$ cat src/rtl/bandai2003_pkg.sv
// Shared constants, result codes and FSM encoding for the Bandai 2003 unlock host.
package bandai2003_pkg;

    localparam logic [7:0]  ADDR_ACK     = 8'h5A;
    localparam logic [7:0]  ADDR_NAK     = 8'hA5;
    localparam logic [7:0]  ADDR_IDLE    = 8'hFF;
    localparam logic [15:0] UNLOCK_WORD  = 16'h28A0;
    localparam int          REPLY_BITS   = 18;              // start + 16 payload + stop
    localparam int          PAYLOAD_BITS = REPLY_BITS - 2;

    localparam logic [1:0]  ERR_NONE     = 2'b00;
    localparam logic [1:0]  ERR_TIMEOUT  = 2'b01;
    localparam logic [1:0]  ERR_STOP     = 2'b10;
    localparam logic [1:0]  ERR_PAYLOAD  = 2'b11;

    typedef enum logic [2:0] {
        ST_IDLE  = 3'd0,
        ST_ACK   = 3'd1,
        ST_NAK   = 3'd2,
        ST_HUNT  = 3'd3,
        ST_SHIFT = 3'd4,
        ST_STOP  = 3'd5,
        ST_FIN   = 3'd6
    } state_t;

    // Address-bus value presented while the FSM sits in a given state.
    function automatic logic [7:0] addr_for(state_t s);
        case (s)
            ST_ACK:  addr_for = ADDR_ACK;
            ST_NAK:  addr_for = ADDR_NAK;
            default: addr_for = ADDR_IDLE;
        endcase
    endfunction

    // The bus is driven from the first unlock address until the reply is checked.
    function automatic logic oe_for(state_t s);
        case (s)
            ST_ACK, ST_NAK, ST_HUNT, ST_SHIFT, ST_STOP: oe_for = 1'b1;
            default:                                    oe_for = 1'b0;
        endcase
    endfunction

endpackage

$ cat src/rtl/bandai_unlock_host_if.sv
// Host-side signal bundle: console control, cartridge bus, results and FSM debug state.
// Handshake: START is a one-cycle request honoured only while BUSY=0; every accepted
// START produces exactly one one-cycle DONE, with OK/ERR/WORD valid from that cycle
// and held until the next accepted START.
interface bandai_unlock_host_if;
    import bandai2003_pkg::*;

    logic        START;
    logic        SI;
    logic [7:0]  ADDR;
    logic        ADDR_OE;
    logic        BUSY;
    logic        DONE;
    logic        OK;
    logic [1:0]  ERR;
    logic [15:0] WORD;
    logic        SYS_CTRL1_B7;
    state_t      STATE;

    modport master (
        input  START, SI,
        output ADDR, ADDR_OE, BUSY, DONE, OK, ERR, WORD, SYS_CTRL1_B7, STATE
    );

    modport slave (
        output START, SI,
        input  ADDR, ADDR_OE, BUSY, DONE, OK, ERR, WORD, SYS_CTRL1_B7, STATE
    );

endinterface

$ cat src/rtl/bandai_sideband_rx.sv
// Reply receiver datapath: start-bit hunt with timeout, 16-bit LSB-first shifter, stop check.
module bandai_sideband_rx
    import bandai2003_pkg::*;
#(
    parameter int TIMEOUT_CYC = 64
) (
    input  logic        clk,
    input  logic        rst,
    input  logic        arm,        // clears the counters before a hunt
    input  logic        hunt,       // FSM is waiting for the start bit
    input  logic        shift,      // FSM is collecting payload bits
    input  logic        si,
    output logic        start_seen,
    output logic        timeout,
    output logic        done,       // this cycle samples the last payload bit
    output logic        stop_ok,
    output logic [15:0] word
);

    localparam int             TW     = $clog2(TIMEOUT_CYC);
    localparam logic [TW-1:0]  T_LAST = TW'(TIMEOUT_CYC - 1);
    localparam logic [3:0]     B_LAST = 4'(PAYLOAD_BITS - 1);

    logic [TW-1:0] tcnt;
    logic [3:0]    bcnt;

    assign start_seen = hunt & ~si;
    assign timeout    = hunt & si & (tcnt == T_LAST);
    assign done       = shift & (bcnt == B_LAST);
    assign stop_ok    = ~si;

    // Saturating counters and the right-moving shifter (first bit ends in word[0]).
    always_ff @(posedge clk) begin
        if (rst) begin
            tcnt <= '0;
            bcnt <= '0;
            word <= '0;
        end else begin
            if (arm)
                tcnt <= '0;
            else if (hunt && tcnt != T_LAST)
                tcnt <= tcnt + TW'(1);

            if (arm || start_seen)
                bcnt <= '0;
            else if (shift && bcnt != B_LAST)
                bcnt <= bcnt + 4'd1;

            if (shift)
                word <= {si, word[15:1]};
        end
    end

endmodule

$ cat src/rtl/bandai_unlock_host.sv
// Unlock host top: sequencing FSM, cartridge address driver and result/sticky registers.
module bandai_unlock_host
    import bandai2003_pkg::*;
#(
    parameter int          TIMEOUT_CYC = 64,
    parameter logic [15:0] EXPECT_WORD = UNLOCK_WORD
) (
    input  logic                 CLK,
    input  logic                 RST,
    bandai_unlock_host_if.master bus
);

    state_t      state, state_next;
    logic        clr_res, set_ok, set_err;
    logic [1:0]  err_code;
    logic        start_seen, timeout, rx_done, stop_ok;
    logic [15:0] rx_word;

    bandai_sideband_rx #(.TIMEOUT_CYC(TIMEOUT_CYC)) u_rx (
        .clk        (CLK),
        .rst        (RST),
        .arm        (state == ST_NAK),
        .hunt       (state == ST_HUNT),
        .shift      (state == ST_SHIFT),
        .si         (bus.SI),
        .start_seen (start_seen),
        .timeout    (timeout),
        .done       (rx_done),
        .stop_ok    (stop_ok),
        .word       (rx_word)
    );

    assign bus.WORD  = rx_word;
    assign bus.STATE = state;

    // Next-state and result decisions; START is only looked at from IDLE.
    always_comb begin
        state_next = state;
        clr_res    = 1'b0;
        set_ok     = 1'b0;
        set_err    = 1'b0;
        err_code   = ERR_NONE;
        case (state)
            ST_IDLE: if (bus.START) begin
                state_next = ST_ACK;
                clr_res    = 1'b1;
            end
            ST_ACK:  state_next = ST_NAK;
            ST_NAK:  state_next = ST_HUNT;
            ST_HUNT: begin
                if (start_seen) begin
                    state_next = ST_SHIFT;
                end else if (timeout) begin
                    state_next = ST_FIN;
                    set_err    = 1'b1;
                    err_code   = ERR_TIMEOUT;
                end
            end
            ST_SHIFT: if (rx_done) state_next = ST_STOP;
            ST_STOP: begin
                state_next = ST_FIN;
                if (!stop_ok) begin
                    set_err  = 1'b1;
                    err_code = ERR_STOP;
                end else if (rx_word != EXPECT_WORD) begin
                    set_err  = 1'b1;
                    err_code = ERR_PAYLOAD;
                end else begin
                    set_ok = 1'b1;
                end
            end
            ST_FIN:  state_next = ST_IDLE;
            default: state_next = ST_IDLE;
        endcase
    end

    // State and registered outputs; bus outputs are decoded from the next state.
    always_ff @(posedge CLK) begin
        if (RST) begin
            state            <= ST_IDLE;
            bus.ADDR         <= ADDR_IDLE;
            bus.ADDR_OE      <= 1'b0;
            bus.BUSY         <= 1'b0;
            bus.DONE         <= 1'b0;
            bus.OK           <= 1'b0;
            bus.ERR          <= ERR_NONE;
            bus.SYS_CTRL1_B7 <= 1'b0;
        end else begin
            state       <= state_next;
            bus.ADDR    <= addr_for(state_next);
            bus.ADDR_OE <= oe_for(state_next);
            bus.BUSY    <= (state_next != ST_IDLE);
            bus.DONE    <= (state_next == ST_FIN);
            if (clr_res) begin
                bus.OK  <= 1'b0;
                bus.ERR <= ERR_NONE;
            end
            if (set_ok) begin
                bus.OK           <= 1'b1;
                bus.SYS_CTRL1_B7 <= 1'b1;
            end
            if (set_err)
                bus.ERR <= err_code;
        end
    end

endmodule
$ cat src/flat_wrapper.sv
// flat-port wrapper written by rule: the top's interface ports become plain ports
module bandai_unlock_host_flat import bandai2003_pkg::*;
#(
    parameter int          TIMEOUT_CYC = 64,
    parameter logic [15:0] EXPECT_WORD = UNLOCK_WORD
)
  (CLK, RST, bus_START, bus_SI, bus_ADDR, bus_ADDR_OE, bus_BUSY, bus_DONE, bus_OK, bus_ERR, bus_WORD, bus_SYS_CTRL1_B7, bus_STATE);
  bandai_unlock_host_if bus_i ();
  input  logic CLK;
  input  logic RST;
  input wire logic [$bits(bus_i.START)-1:0] bus_START;
  input wire logic [$bits(bus_i.SI)-1:0] bus_SI;
  output wire logic [$bits(bus_i.ADDR)-1:0] bus_ADDR;
  output wire logic [$bits(bus_i.ADDR_OE)-1:0] bus_ADDR_OE;
  output wire logic [$bits(bus_i.BUSY)-1:0] bus_BUSY;
  output wire logic [$bits(bus_i.DONE)-1:0] bus_DONE;
  output wire logic [$bits(bus_i.OK)-1:0] bus_OK;
  output wire logic [$bits(bus_i.ERR)-1:0] bus_ERR;
  output wire logic [$bits(bus_i.WORD)-1:0] bus_WORD;
  output wire logic [$bits(bus_i.SYS_CTRL1_B7)-1:0] bus_SYS_CTRL1_B7;
  output wire logic [$bits(bus_i.STATE)-1:0] bus_STATE;
  assign bus_i.START = bus_START;
  assign bus_i.SI = bus_SI;
  assign bus_ADDR = bus_i.ADDR;
  assign bus_ADDR_OE = bus_i.ADDR_OE;
  assign bus_BUSY = bus_i.BUSY;
  assign bus_DONE = bus_i.DONE;
  assign bus_OK = bus_i.OK;
  assign bus_ERR = bus_i.ERR;
  assign bus_WORD = bus_i.WORD;
  assign bus_SYS_CTRL1_B7 = bus_i.SYS_CTRL1_B7;
  assign bus_STATE = bus_i.STATE;
  bandai_unlock_host #(.TIMEOUT_CYC(TIMEOUT_CYC), .EXPECT_WORD(EXPECT_WORD)) u_core (.CLK(CLK), .RST(RST), .bus(bus_i));
endmodule
$ cat config.mk
export PLATFORM = ihp-sg13g2
export DESIGN_NAME = bandai_unlock_host_flat
export DESIGN_NICKNAME = d
export VERILOG_FILES = /design/src/rtl/bandai2003_pkg.sv /design/src/rtl/bandai_unlock_host_if.sv /design/src/rtl/bandai_sideband_rx.sv /design/src/rtl/bandai_unlock_host.sv /design/src/flat_wrapper.sv
export SDC_FILE = /design/constraint.sdc
export NUM_CORES = 1
export LEC_CHECK = 0
export ABC_AREA = 1
export BUFFER_PORTS_ARGS = -buffer_cell sg13g2_buf_2
export CORE_MARGIN = 25
export CORE_UTILIZATION = 44
export CTS_BUF_LIST = sg13g2_buf_2
export CTS_CLUSTER_SIZE = 7
export DETAILED_ROUTE_END_ITERATION = 10
export GPL_ROUTABILITY_DRIVEN = 0
export PLACE_DENSITY = 0.71
export SYNTH_ARGS = -nofsm -noshare
export SYNTH_HDL_FRONTEND = slang
export SYNTH_SLANG_ARGS = --single-unit
$ cat constraint.sdc
create_clock -name CLK -period 1.7 [get_ports CLK]
set_input_delay 0.085 -clock CLK [delete_from_list [all_inputs] [get_ports CLK]]
set_output_delay 0.085 -clock CLK [all_outputs]
set_load 0.01 [all_outputs]
==> flow_summary_export.csv, run 1 <==
group,metric,value,unit
run_status,status,"finished, final reports clean",
sta,relSlewSlack,92.77,%
layout,drive_gt1_share,16.12,%
yosys,ys_types,19,
routing,ant_nets,0,
die,rows,22,
global_routing,grt_pass1_wl,8.899,mm
routing,vias,1494,
sta,drv_slew,0,
power_and_ir_drop,power_density,411.5,mW/mm2
worst_hold_path,hold_end,"u_core.u_rx.word[15]",
die,die_y,136.8,um
clocking,cts.htree.levels,3,
clocking,clock_latency,0.25,ns
yosys,netlist_area,0.003311,mm2
routing,first_pass_iters,4,
die,die_w,136.8,um
yosys,synth.avg_cell_area,14.98,um2
routing,drc,0,
die,io_pins,38,
yosys,yosysTopAreaCell,"dfrbpq_1",
layout,n_antenna_cell,0,
routing,routed_wl,5.862,mm
sta,rsz0062_at_grt,"no",
yosys,synthFlopType,"dfrbpq_1",
sta,hold_slack,0.08838,ns
critical_path,worstSetupPathType,"flip-flop to flip-flop",
worst_hold_path,hold_path.class,"input pin to flip-flop",
sta,fmax,813.6,MHz
global_routing,first_global_vias,1528,
power_and_ir_drop,total_power,1.639,mW
critical_path,r2r_slack,0.47,ns
die,start_util,46.34,%
critical_path,critPathSlowestCell,"dfrbpq_1",
critical_path,crit_path_cell_trace,"inv_1 -> nor3_2 -> buf_1 -> buf_1 -> buf_1 -> o21ai_1 -> a21oi_1",
sta,hold_violations,0,
layout,area_delta_synth_final,20.27,%
sta,final.period_utilization,72.30,%
routing,wire_per_inst,19.28,um
critical_path,ff2ff_path_depth,7,
critical_path,cp-start-kind,"flip-flop",
global_routing,grt-ovfl-total,0,
die,die_area,0.01870,mm2
critical_path,cpMostUsedCell,"buf_1",
clocking,clkTransAtPathRegs,0.06,ns
critical_path,endpoint_kind,"flip-flop",
placed_design,place_inst,292,
clocking,cts_buffers,9,
critical_path,critical_path_arrival,1.35,ns
power_and_ir_drop,peakVddDrop,2301,uV
yosys,synth_area_leaders,"dfrbpq_1 56%, a21oi_1 7.4%, nor2_1 6.8%, nand2_1 5.9%, inv_1 5.4%",
critical_path,crit_required,1.82,ns
sta,post-route-min-period,1.229,ns
worst_hold_path,hold_depth,3,
critical_path,cp_slowest_stage_delay,0.22,ns
global_routing,antenna_found_initial,0,
layout,final_nets,308,
yosys,yosysSeqAreaShare,56.22,%
sta,finClkSkew,0.007626,ns
global_routing,grtUsageTotal,4.522,%
yosys,synth_top_area_share,56.22,%
placed_design,dp.final_hpwl,4.659,mm
yosys,yosysWarnings,1,
layout,layout.cells.non_filler,304,
clocking,clock-sinks,38,
routing,vias_per_cell,4.914,
critical_path,r2r-start,"u_core.bus.STATE[2]",
yosys,synthCells,221,
global_routing,grt_max_degree,9,
clocking,cts-root-buf,"buf_2",
power_and_ir_drop,p_leak,204.5,nW
clocking,max-clock-path-buffers,2,
sta,setup-tns-final,0,ns
worst_hold_path,hp-start,"bus_SI",
die,taps,0,
die,coreArea,0.007145,mm2
layout,final_util,55.74,%
sta,setup_viol,0,
clocking,cts_setup_buffers,0,
sta,tightest_slew,0.1813,ns
sta,drv_fanout,0,
layout,fillerInstances,441,
clocking,cts_tree,"done",
critical_path,worstPathMaxFanout,8,
placed_design,portBuffers,37,
yosys,ys_ff_latch,38,
routing,drtIter0Drc,86,
run,drv_cap,0,
critical_path,worstReg2RegEnd,"u_core.u_rx.word[3]",
power breakdown:
part	internal, mW	switching [mW]
Clock	0.107	0.186
Sequential	1.23	0.0104
Combinational	0.0402	0.0680
cell usage after synthesis (7+ instances only):
library cell	count
nand2_1	27
dfrbpq_1	38
inv_1	33
buf_1	9
nor2b_1	7
a21oi_1	27
nand3_1	9
nor3_1	9
o21ai_1	19
nor2_1	31
area by class of cell:
cell class              count  area, um2  area share, %
flip-flops and latches     38       1862          46.74
multi-input cells         137       1156          29.02
repair buffers             47      417.3          10.48
tie cells                  38      275.8          6.925
inverters                  33      179.6          4.510
clock buffers               9      81.65          2.050
clock inverters             2      10.89         0.2733
worst max-delay path by stage:
stage	start	endpoint	slack, ns
3_3_place_gp	u_core.bus.STATE[2]	u_core.u_rx.word[2]	0.57
4_1_cts	u_core.bus.STATE[2]	u_core.u_rx.word[3]	0.47
6_report	u_core.bus.STATE[2]	u_core.u_rx.word[3]	0.47
3_5_place_dp	u_core.bus.STATE[2]	u_core.u_rx.word[3]	0.50
5_1_grt	u_core.bus.STATE[2]	u_core.u_rx.word[3]	0.33
2_1_floorplan	u_core.bus.STATE[1]	u_core.u_rx.tcnt[2]	0.78
kinds of logic after synthesis:
group	Yosys count	synth area share [%]
simple gates	91	22.30
flops	38	56.22
other cells	1	0.2192
buf+inv	45	8.658
compound gates	46	12.60
critical path, delay by kind of cell (launching register included):
family | cells | cell delay [ns]
compound gates | 2 | 0.17
flops | 1 | 0.22
simple gates | 1 | 0.10
buf+inv | 4 | 0.62
timing repair:
| action | CTS | global route |
|---|---|---|
| gates resized for setup | 0 | 0 |
| endpoints found under the hold margin | 5 | 0 |
| endpoints found under the setup margin | 0 | 0 |
| hold buffers | 1 | 0 |
placed cells by master (no fill, tap or decap), drive strengths merged:
cell type,instances
buf,55
dfrbpq,38
tiehi,38
inv,35
nor2,32
nand2,28
a21oi,27
o21ai,19
nor3,10
nand3,9
nor2b,7
nand4,2
nand2b,2
and3,1
dlygate4sd3,1
registers in the layout, indices dropped and copies added (netlist names):
name and count:
u_core.u_rx.word 16, u_core.u_rx.bcnt 4, u_core.bus.ADDR 2, u_core.bus.ADDR_OE 1, u_core.bus.DONE 1, u_core.bus.OK 1, u_core.bus.SYS_CTRL1_B7 1, u_core.bus.ERR 2
u_core.bus.STATE 3, u_core.bus.BUSY 1, u_core.u_rx.tcnt 6
per-layer routing:
metal / GRT usage [%] / vias up / wire length (um)
Metal2: 11.05 / 622 / 3111
Metal5: 0 / - / 0
Metal1: - / 856 / -
Metal3: 7.446 / 16 / 2674
Metal4: 0 / 0 / 75
stage by stage:
step | instance area (um2) | setup slack [ns]
final | 3983 | 0.4709
after global routing | 3983 | 0.3261
after CTS | 3983 | 0.4706
after detailed placement | 3874 | 0.5028
after global placement | 3874 | 0.5669
after floorplan | 3580 | 0.7806
Note: power is estimated with default switching activity, not from simulation.
==> run 2, diff against run 1 <==
--- a/config.mk
+++ b/config.mk
@@ -5,7 +5,7 @@
 export SDC_FILE = /design/constraint.sdc
 export NUM_CORES = 1
 export LEC_CHECK = 0
-export ABC_AREA = 1
+export ABC_AREA = 0
 export BUFFER_PORTS_ARGS = -buffer_cell sg13g2_buf_2
 export CORE_MARGIN = 25
 export CORE_UTILIZATION = 44
==> constraint.sdc (replaced) <==
create_clock -name CLK -period 1.2 [get_ports CLK]
set_input_delay 0.06 -clock CLK [delete_from_list [all_inputs] [get_ports CLK]]
set_output_delay 0.06 -clock CLK [all_outputs]
set_load 0.01 [all_outputs]
==> run 2 against run 1 <==
Maximum frequency up 11%. Total power up 39%. Design area up 1.5%. Critical path type unchanged.
==> flow_summary_export.csv, run 2 <==
group,metric,value,unit
clocking,cts.htree.levels,3,
layout,final_cell_mix,"47 x buf_2, 38 x nand2_1, 38 x dfrbpq_1, 38 x tiehi, 26 x a21oi_1",
yosys,synth_top_area_share,56.34,%
critical_path,critPathSlowestCell,"a221oi_1",
power_and_ir_drop,sw_frac_of_total,15.78,%
global_routing,grtUsageTotal,4.770,%
layout,largest_register_ffs,16,
power_and_ir_drop,total_power,2.285,mW
routing,ant_nets,0,
worst_hold_path,hold_path.class,"input pin to flip-flop",
yosys,yosysSeqAreaShare,56.34,%
layout,final_nets,291,
layout,largest-register,"u_core.u_rx.word",
clocking,cts_buffers,9,
global_routing,grt-ovfl-total,0,
power_and_ir_drop,peakVddDrop,3336,uV
routing,vias,1495,
layout,layout.cells.non_filler,287,
power_and_ir_drop,pwr-share-clk,18.4,%
run_status,status,"finished, final reports clean",
clocking,clkTransAtPathRegs,0.06,ns
critical_path,cp_slowest_stage_delay,0.28,ns
global_routing,grt_pass1_wl,9.504,mm
placed_design,place_area,0.003897,mm2
critical_path,worstReg2RegEnd,"u_core.bus.DONE",
critical_path,crit_path_end,"u_core.bus.DONE",
sta,final.period_utilization,92.42,%
critical_path,r2r-start,"u_core.u_rx.tcnt[1]",
clocking,clock-sinks,38,
routing,drc,0,
clocking,cts-root-buf,"buf_2",
yosys,ys_ff_latch,38,
sta,setup_viol,0,
critical_path,worstPathMaxFanout,5,
die,die_w,136.7,um
yosys,synth.avg_cell_area,16.69,um2
die,rows,22,
sta,relSlewSlack,89.39,%
power_and_ir_drop,power_density,565.0,mW/mm2
routing,wire_per_inst,21.40,um
critical_path,r2r_slack,0.09,ns
routing,first_pass_iters,4,
power_and_ir_drop,intPower,1.924,mW
yosys,yosysWarnings,1,
critical_path,path_delay_family,"compound AO/OA/AOI/OAI gates",
layout,area_delta_synth_final,22.41,%
sta,setup-tns-final,0,ns
placed_design,place_inst,273,
routing,routed_wl,6.141,mm
yosys,synthFlopType,"dfrbpq_1",
critical_path,path_depth,4,
layout,final_util,56.60,%
critical_path,crit_path_cell_trace,"and4_1 -> a21oi_2 -> a221oi_1 -> and3_1",
die,io_pins,38,
clocking,clock_latency,0.25,ns
placed_design,portBuffers,37,
placed_design,dp.final_hpwl,4.878,mm
die,coreArea,0.007145,mm2
critical_path,ff2ff_path_depth,4,
layout,fillerInstances,413,
power_and_ir_drop,p_sw,360.6,uW
sta,hold_violations,0,
yosys,synth_area_leaders,"dfrbpq_1 56%, nand2_1 8.3%, a21oi_1 7.1%, nor2_1 3.1%, buf_1 2.6%",
yosys,synth_common_cells,"38 x dfrbpq_1, 38 x nand2_1, 26 x a21oi_1, 14 x nor2_1, 12 x buf_1",
critical_path,cp-start-kind,"flip-flop",
die,start_util,46.24,%
die,die_y,136.7,um
clocking,max-clock-path-buffers,2,
routing,drtIter0Drc,96,
sta,drv_slew,0,
die,taps,0,
yosys,ys_types,31,
global_routing,first_global_vias,1502,
layout,n_antenna_cell,0,
power_and_ir_drop,p_leak,205.3,nW
critical_path,crit_start,"u_core.u_rx.tcnt[1]",
sta,drv_fanout,0,
global_routing,grt_max_degree,9,
routing,vias_per_cell,5.209,
clocking,cts_tree,"done",
critical_path,crit_required,1.33,ns
die,die_area,0.01867,mm2
power_and_ir_drop,pwr-share-comb,5.9,%
yosys,synthCells,198,
sta,finClkSkew,0.01010,ns
critical_path,endpoint_kind,"flip-flop",
sta,post-route-min-period,1.109,ns
critical_path,critical_path_arrival,1.24,ns
sta,fmax,901.7,MHz
global_routing,antenna_found_initial,0,
sta,tightest_slew,0.2660,ns
yosys,yosysTopAreaCell,"dfrbpq_1",
layout,final_area,0.004044,mm2
power_and_ir_drop,seqPwrFrac,75.7,%
layout,drive_gt1_share,18.47,%
sta,rsz0062_at_grt,"no",
critical_path,worstSetupPathType,"flip-flop to flip-flop",
critical_path,critPathBufInv,0,
layout,reg_top3,"u_core.u_rx.word: 16 flops, u_core.u_rx.tcnt: 6 flops, u_core.u_rx.bcnt: 4 flops",
run,drv_cap,0,
yosys,netlist_area,0.003304,mm2
layout,final_common_cell,"buf_2",
==> run 2: changes by cell type after synthesis, moves of 4 or more <==
cell	previous run	this run
and2_1	0	6
nand3_1	9	5
nor3_1	9	4
nor2_1	31	14
xor2_1	0	4
o21ai_1	19	7
nor2b_1	7	3
and4_1	0	5
inv_1	33	9
nand2_1	27	38
==> run 2: layout make-up <==
type / instances / area (um2) / share of cell area, %
Sequential cell: 38 / 1862 / 46.03
Multi-Input combinational cell: 136 / 1288 / 31.85
Timing Repair Buffer: 55 / 477.2 / 11.80
Tie cell: 38 / 275.8 / 6.819
Clock buffer: 9 / 81.65 / 2.019
Inverter: 9 / 48.99 / 1.211
Clock inverter: 2 / 10.89 / 0.2692
==> run 2: how the worst min path moves through the flow <==
| stage | startpoint | to | slack (ns) | cells after the start |
|---|---|---|---|---|
| floorplan | u_core.bus.ADDR_OE | bus_ADDR_OE | 0.23 | 0 |
| global placement | RST | u_core.bus.ADDR_OE | 0.24 | 2 |
| detailed placement | RST | u_core.bus.BUSY | 0.24 | 2 |
| CTS | bus_SI | u_core.u_rx.word[15] | 0.02 | 3 |
| global route | bus_SI | u_core.u_rx.word[15] | 0.02 | 3 |
| finish | bus_SI | u_core.u_rx.word[15] | 0.03 | 3 |
==> run 2: layer usage <==
layer / up-vias / global-route usage, % / share of wire [%] / routed length [um]
Metal1: 826 / - / - / -
Metal3: 10 / 7.543 / 45 / 2737
Metal5: - / 0 / 0 / 0
Metal4: 0 / 0 / 1.0 / 64
Metal2: 659 / 12.06 / 54 / 3338
==> run 2: through the flow <==
stage | hold WS (ns) | setup WS [ns]
2_1_floorplan | 0.2273 | 0.1891
3_3_place_gp | 0.2434 | 0.06520
3_5_place_dp | 0.2406 | 0.05013
4_1_cts | 0.01691 | 0.03588
5_1_grt | 0.02095 | 0.005100
6_report | 0.03171 | 0.09099
==> run 2: cells by family after synthesis <==
logic type / after synthesis / share of synthesized area (%)
other cells: 1 / 0.2197
simple gates: 93 / 24.66
mux: 2 / 1.153
buf+inv: 23 / 5.107
compound gates: 36 / 10.32
xor+xnor: 5 / 2.197
flops: 38 / 56.34
==> run 2: power groups by stage <==
| stage | combinational [mW] | sequential (mW) | clock (mW) |
|---|---|---|---|
| 2_1_floorplan | 0.0781 | 1.76 | 0 |
| 3_3_place_gp | 0.129 | 1.76 | 0 |
| 3_5_place_dp | 0.130 | 1.76 | 0 |
| 4_1_cts | 0.133 | 1.73 | 0.432 |
| 5_1_grt | 0.152 | 1.73 | 0.479 |
| 6_report | 0.135 | 1.73 | 0.421 |
==> run 2: what timing repair did <==
item                                    in CTS  in global routing
endpoints found under the hold margin        3                  0
resized for setup                            0                  3
endpoints found under the setup margin       0                 10
setup buffers                                0                  2
hold buffers                                 1                  0
==> run 2: tightest hold or removal path: cells and delay by family <==
kind,cells,cell delay (ns)
simple gates,1,0.04
buf+inv,1,0.09
compound gates,1,0.05
==> run 3, diff against run 2 <==
--- a/config.mk
+++ b/config.mk
@@ -6,14 +6,12 @@
 export NUM_CORES = 1
 export LEC_CHECK = 0
 export ABC_AREA = 0
-export BUFFER_PORTS_ARGS = -buffer_cell sg13g2_buf_2
 export CORE_MARGIN = 25
 export CORE_UTILIZATION = 44
 export CTS_BUF_LIST = sg13g2_buf_2
 export CTS_CLUSTER_SIZE = 7
 export DETAILED_ROUTE_END_ITERATION = 10
-export GPL_ROUTABILITY_DRIVEN = 0
-export PLACE_DENSITY = 0.71
+export DONT_BUFFER_PORTS = 1
 export SYNTH_ARGS = -nofsm -noshare
 export SYNTH_HDL_FRONTEND = slang
 export SYNTH_SLANG_ARGS = --single-unit
==> run 3 against run 2 <==
Flip-flop and latch count unchanged. Combinational power down 18%. Maximum frequency up 0.47%. Clock power up 1%. Die area unchanged. Critical endpoint is now u_core.bus.STATE[0].
==> flow_summary_export.csv, run 3 (same netlist as run 2, synthesis figures left out) <==
group,metric,value,unit
sta,finClkSkew,0.01190,ns
layout,drive_gt1_share,7.663,%
routing,drc,0,
die,coreArea,0.007145,mm2
critical_path,crit_start,"u_core.bus.STATE[1]",
clocking,clkTransAtPathRegs,0.07,ns
critical_path,path_delay_family,"compound AO/OA/AOI/OAI gates",
routing,vias,1401,
worst_hold_path,hold_path.class,"input pin to flip-flop",
power_and_ir_drop,pwr-share-clk,18.8,%
power_and_ir_drop,pwr-share-comb,4.9,%
power_and_ir_drop,seqPwrFrac,76.3,%
layout,area.sequential,0.001862,mm2
layout,reg_top3,"u_core.u_rx.word: 16 flops, u_core.u_rx.tcnt: 6 flops, u_core.u_rx.bcnt: 4 flops",
sta,final.period_utilization,91.98,%
run,drv_cap,0,
layout,final_cell_mix,"38 x nand2_1, 38 x dfrbpq_1, 38 x tiehi",
critical_path,worstSetupPathType,"flip-flop to flip-flop",
clocking,cts_buffers,9,
sta,relSlewSlack,90.11,%
layout,n_antenna_cell,0,
placed_design,place_area,0.003643,mm2
critical_path,crit_path_end,"u_core.bus.STATE[0]",
routing,routed_wl,6.040,mm
global_routing,grt_max_degree,25,
sta,setup-tns-final,0,ns
sta,setup_viol,0,
power_and_ir_drop,peakVddDrop,5747,uV
die,die_y,136.7,um
critical_path,r2r-start,"u_core.bus.STATE[1]",
critical_path,cp_slowest_stage_delay,0.24,ns
layout,largest_register_ffs,16,
sta,tightest_slew,0.2480,ns
critical_path,critPathSlowestCell,"dfrbpq_1",
global_routing,grtUsageTotal,4.599,%
global_routing,antenna_found_initial,0,
critical_path,r2r_slack,0.1,ns
sta,drv_fanout,0,
critical_path,critical_path_arrival,1.24,ns
critical_path,ff2ff_path_depth,6,
die,rows,22,
die,die_w,136.7,um
global_routing,grt_pass1_wl,9.028,mm
clocking,max-clock-path-buffers,2,
layout,fillerInstances,425,
routing,vias_per_cell,5.368,
clocking,cts_tree,"done",
die,io_pins,38,
routing,first_pass_iters,4,
die,start_util,46.24,%
sta,hold_violations,0,
critical_path,crit_required,1.33,ns
clocking,clock_latency,0.25,ns
die,die_area,0.01867,mm2
critical_path,worstReg2RegEnd,"u_core.bus.STATE[0]",
layout,final_area,0.003825,mm2
power_and_ir_drop,power_density,594.4,mW/mm2
layout,final_nets,265,
placed_design,dp.final_hpwl,4.433,mm
critical_path,cp-start-kind,"flip-flop",
placed_design,place_congestion,0.4722,
global_routing,first_global_vias,1397,
critical_path,critPathBufInv,2,
routing,ant_nets,0,
die,taps,0,
layout,largest-register,"u_core.u_rx.word",
critical_path,path_depth,6,
sta,fmax,906.0,MHz
sta,drv_slew,0,
routing,wire_per_inst,23.14,um
critical_path,crit_path_cell_trace,"nand3b_1 -> a21oi_2 -> a221oi_1 -> buf_2 -> buf_1 -> nor2_1",
power_and_ir_drop,total_power,2.274,mW
critical_path,worstPathMaxFanout,5,
sta,post-route-min-period,1.104,ns
power_and_ir_drop,p_sw,359.6,uW
global_routing,grt-ovfl-total,0,
critical_path,endpoint_kind,"flip-flop",
clocking,cts-root-buf,"buf_2",
run_status,status,"finished, final reports clean",
clocking,cts.htree.levels,3,
routing,drtIter0Drc,62,
power_and_ir_drop,intPower,1.914,mW
sta,hold_slack,0.02065,ns
clocking,clock-sinks,38,
power_and_ir_drop,sw_frac_of_total,15.82,%
layout,area_delta_synth_final,15.76,%
power_and_ir_drop,p_leak,216.6,nW
layout,multiInputGateArea,0.001277,mm2
sta,rsz0062_at_grt,"no",
placed_design,portBuffers,0,
==> run 3: cell count changes in the layout (fill, tap and decap cells not counted), sizes merged <==
cell         change
buf             -27
dlygate4sd3      +1
==> run 3: worst reg2reg max path, stage delays in order (launching register included) <==
cell and delay (ns):
dfrbpq_1 0.24, nand3b_1 0.20, a21oi_2 0.18, a221oi_1 0.12
buf_2 0.12, buf_1 0.07, nor2_1 0.05
==> run 3: metal layers <==
layer / global-route usage, % / routed length, um / part of all wire, %
Metal5: 0 / 0 / 0
Metal4: 0 / 94 / 1.6
Metal3: 6.921 / 2633 / 44
Metal2: 12.08 / 3311 / 55
==> run 3: stage by stage <==
stage          cells  utilization [%]  setup WS, ns
3_3_place_gp     242            50.99       0.06158
6_report         261            53.53       0.09620
5_1_grt          261            53.53       0.01991
2_1_floorplan    235                -        0.1891
4_1_cts          255            52.74       0.01682
3_5_place_dp     242            50.99       0.05164
==> run 3: repair_timing <==
| action | in CTS | in global routing |
|---|---|---|
| setup endpoints to repair | 0 | 5 |
| hold endpoints to repair | 27 | 0 |
| hold buffers | 2 | 0 |
| setup buffers | 0 | 2 |
| gates resized for setup | 0 | 1 |
==> run 3: layout make-up <==
type	count	share of cell area, %
clock buffers	9	2.135
repair buffers	29	7.021
flip-flops and latches	38	48.67
inverters	9	1.281
multi-input cells	136	33.40
tie cells	38	7.211
clock inverters	2	0.2846
==> run 3: worst min-delay path by stage <==
stage / cells after the start / endpoint / startpoint
floorplan: 0 / bus_ADDR_OE / u_core.bus.ADDR_OE
global placement: 1 / u_core.u_rx.word[15] / RST
detailed placement: 1 / u_core.u_rx.word[15] / RST
CTS: 3 / u_core.bus.ERR[0] / bus_SI
global route: 3 / u_core.bus.ERR[0] / bus_SI
finish: 3 / u_core.bus.ERR[0] / bus_SI
==> run 3: power by group through the flow <==
stage,registers (mW),logic (mW),clock network (mW)
4_1_cts,1.74,0.103,0.439
3_5_place_dp,1.77,0.0897,0
6_report,1.74,0.111,0.427
5_1_grt,1.74,0.126,0.486
2_1_floorplan,1.76,0.0781,0
3_3_place_gp,1.77,0.0896,0
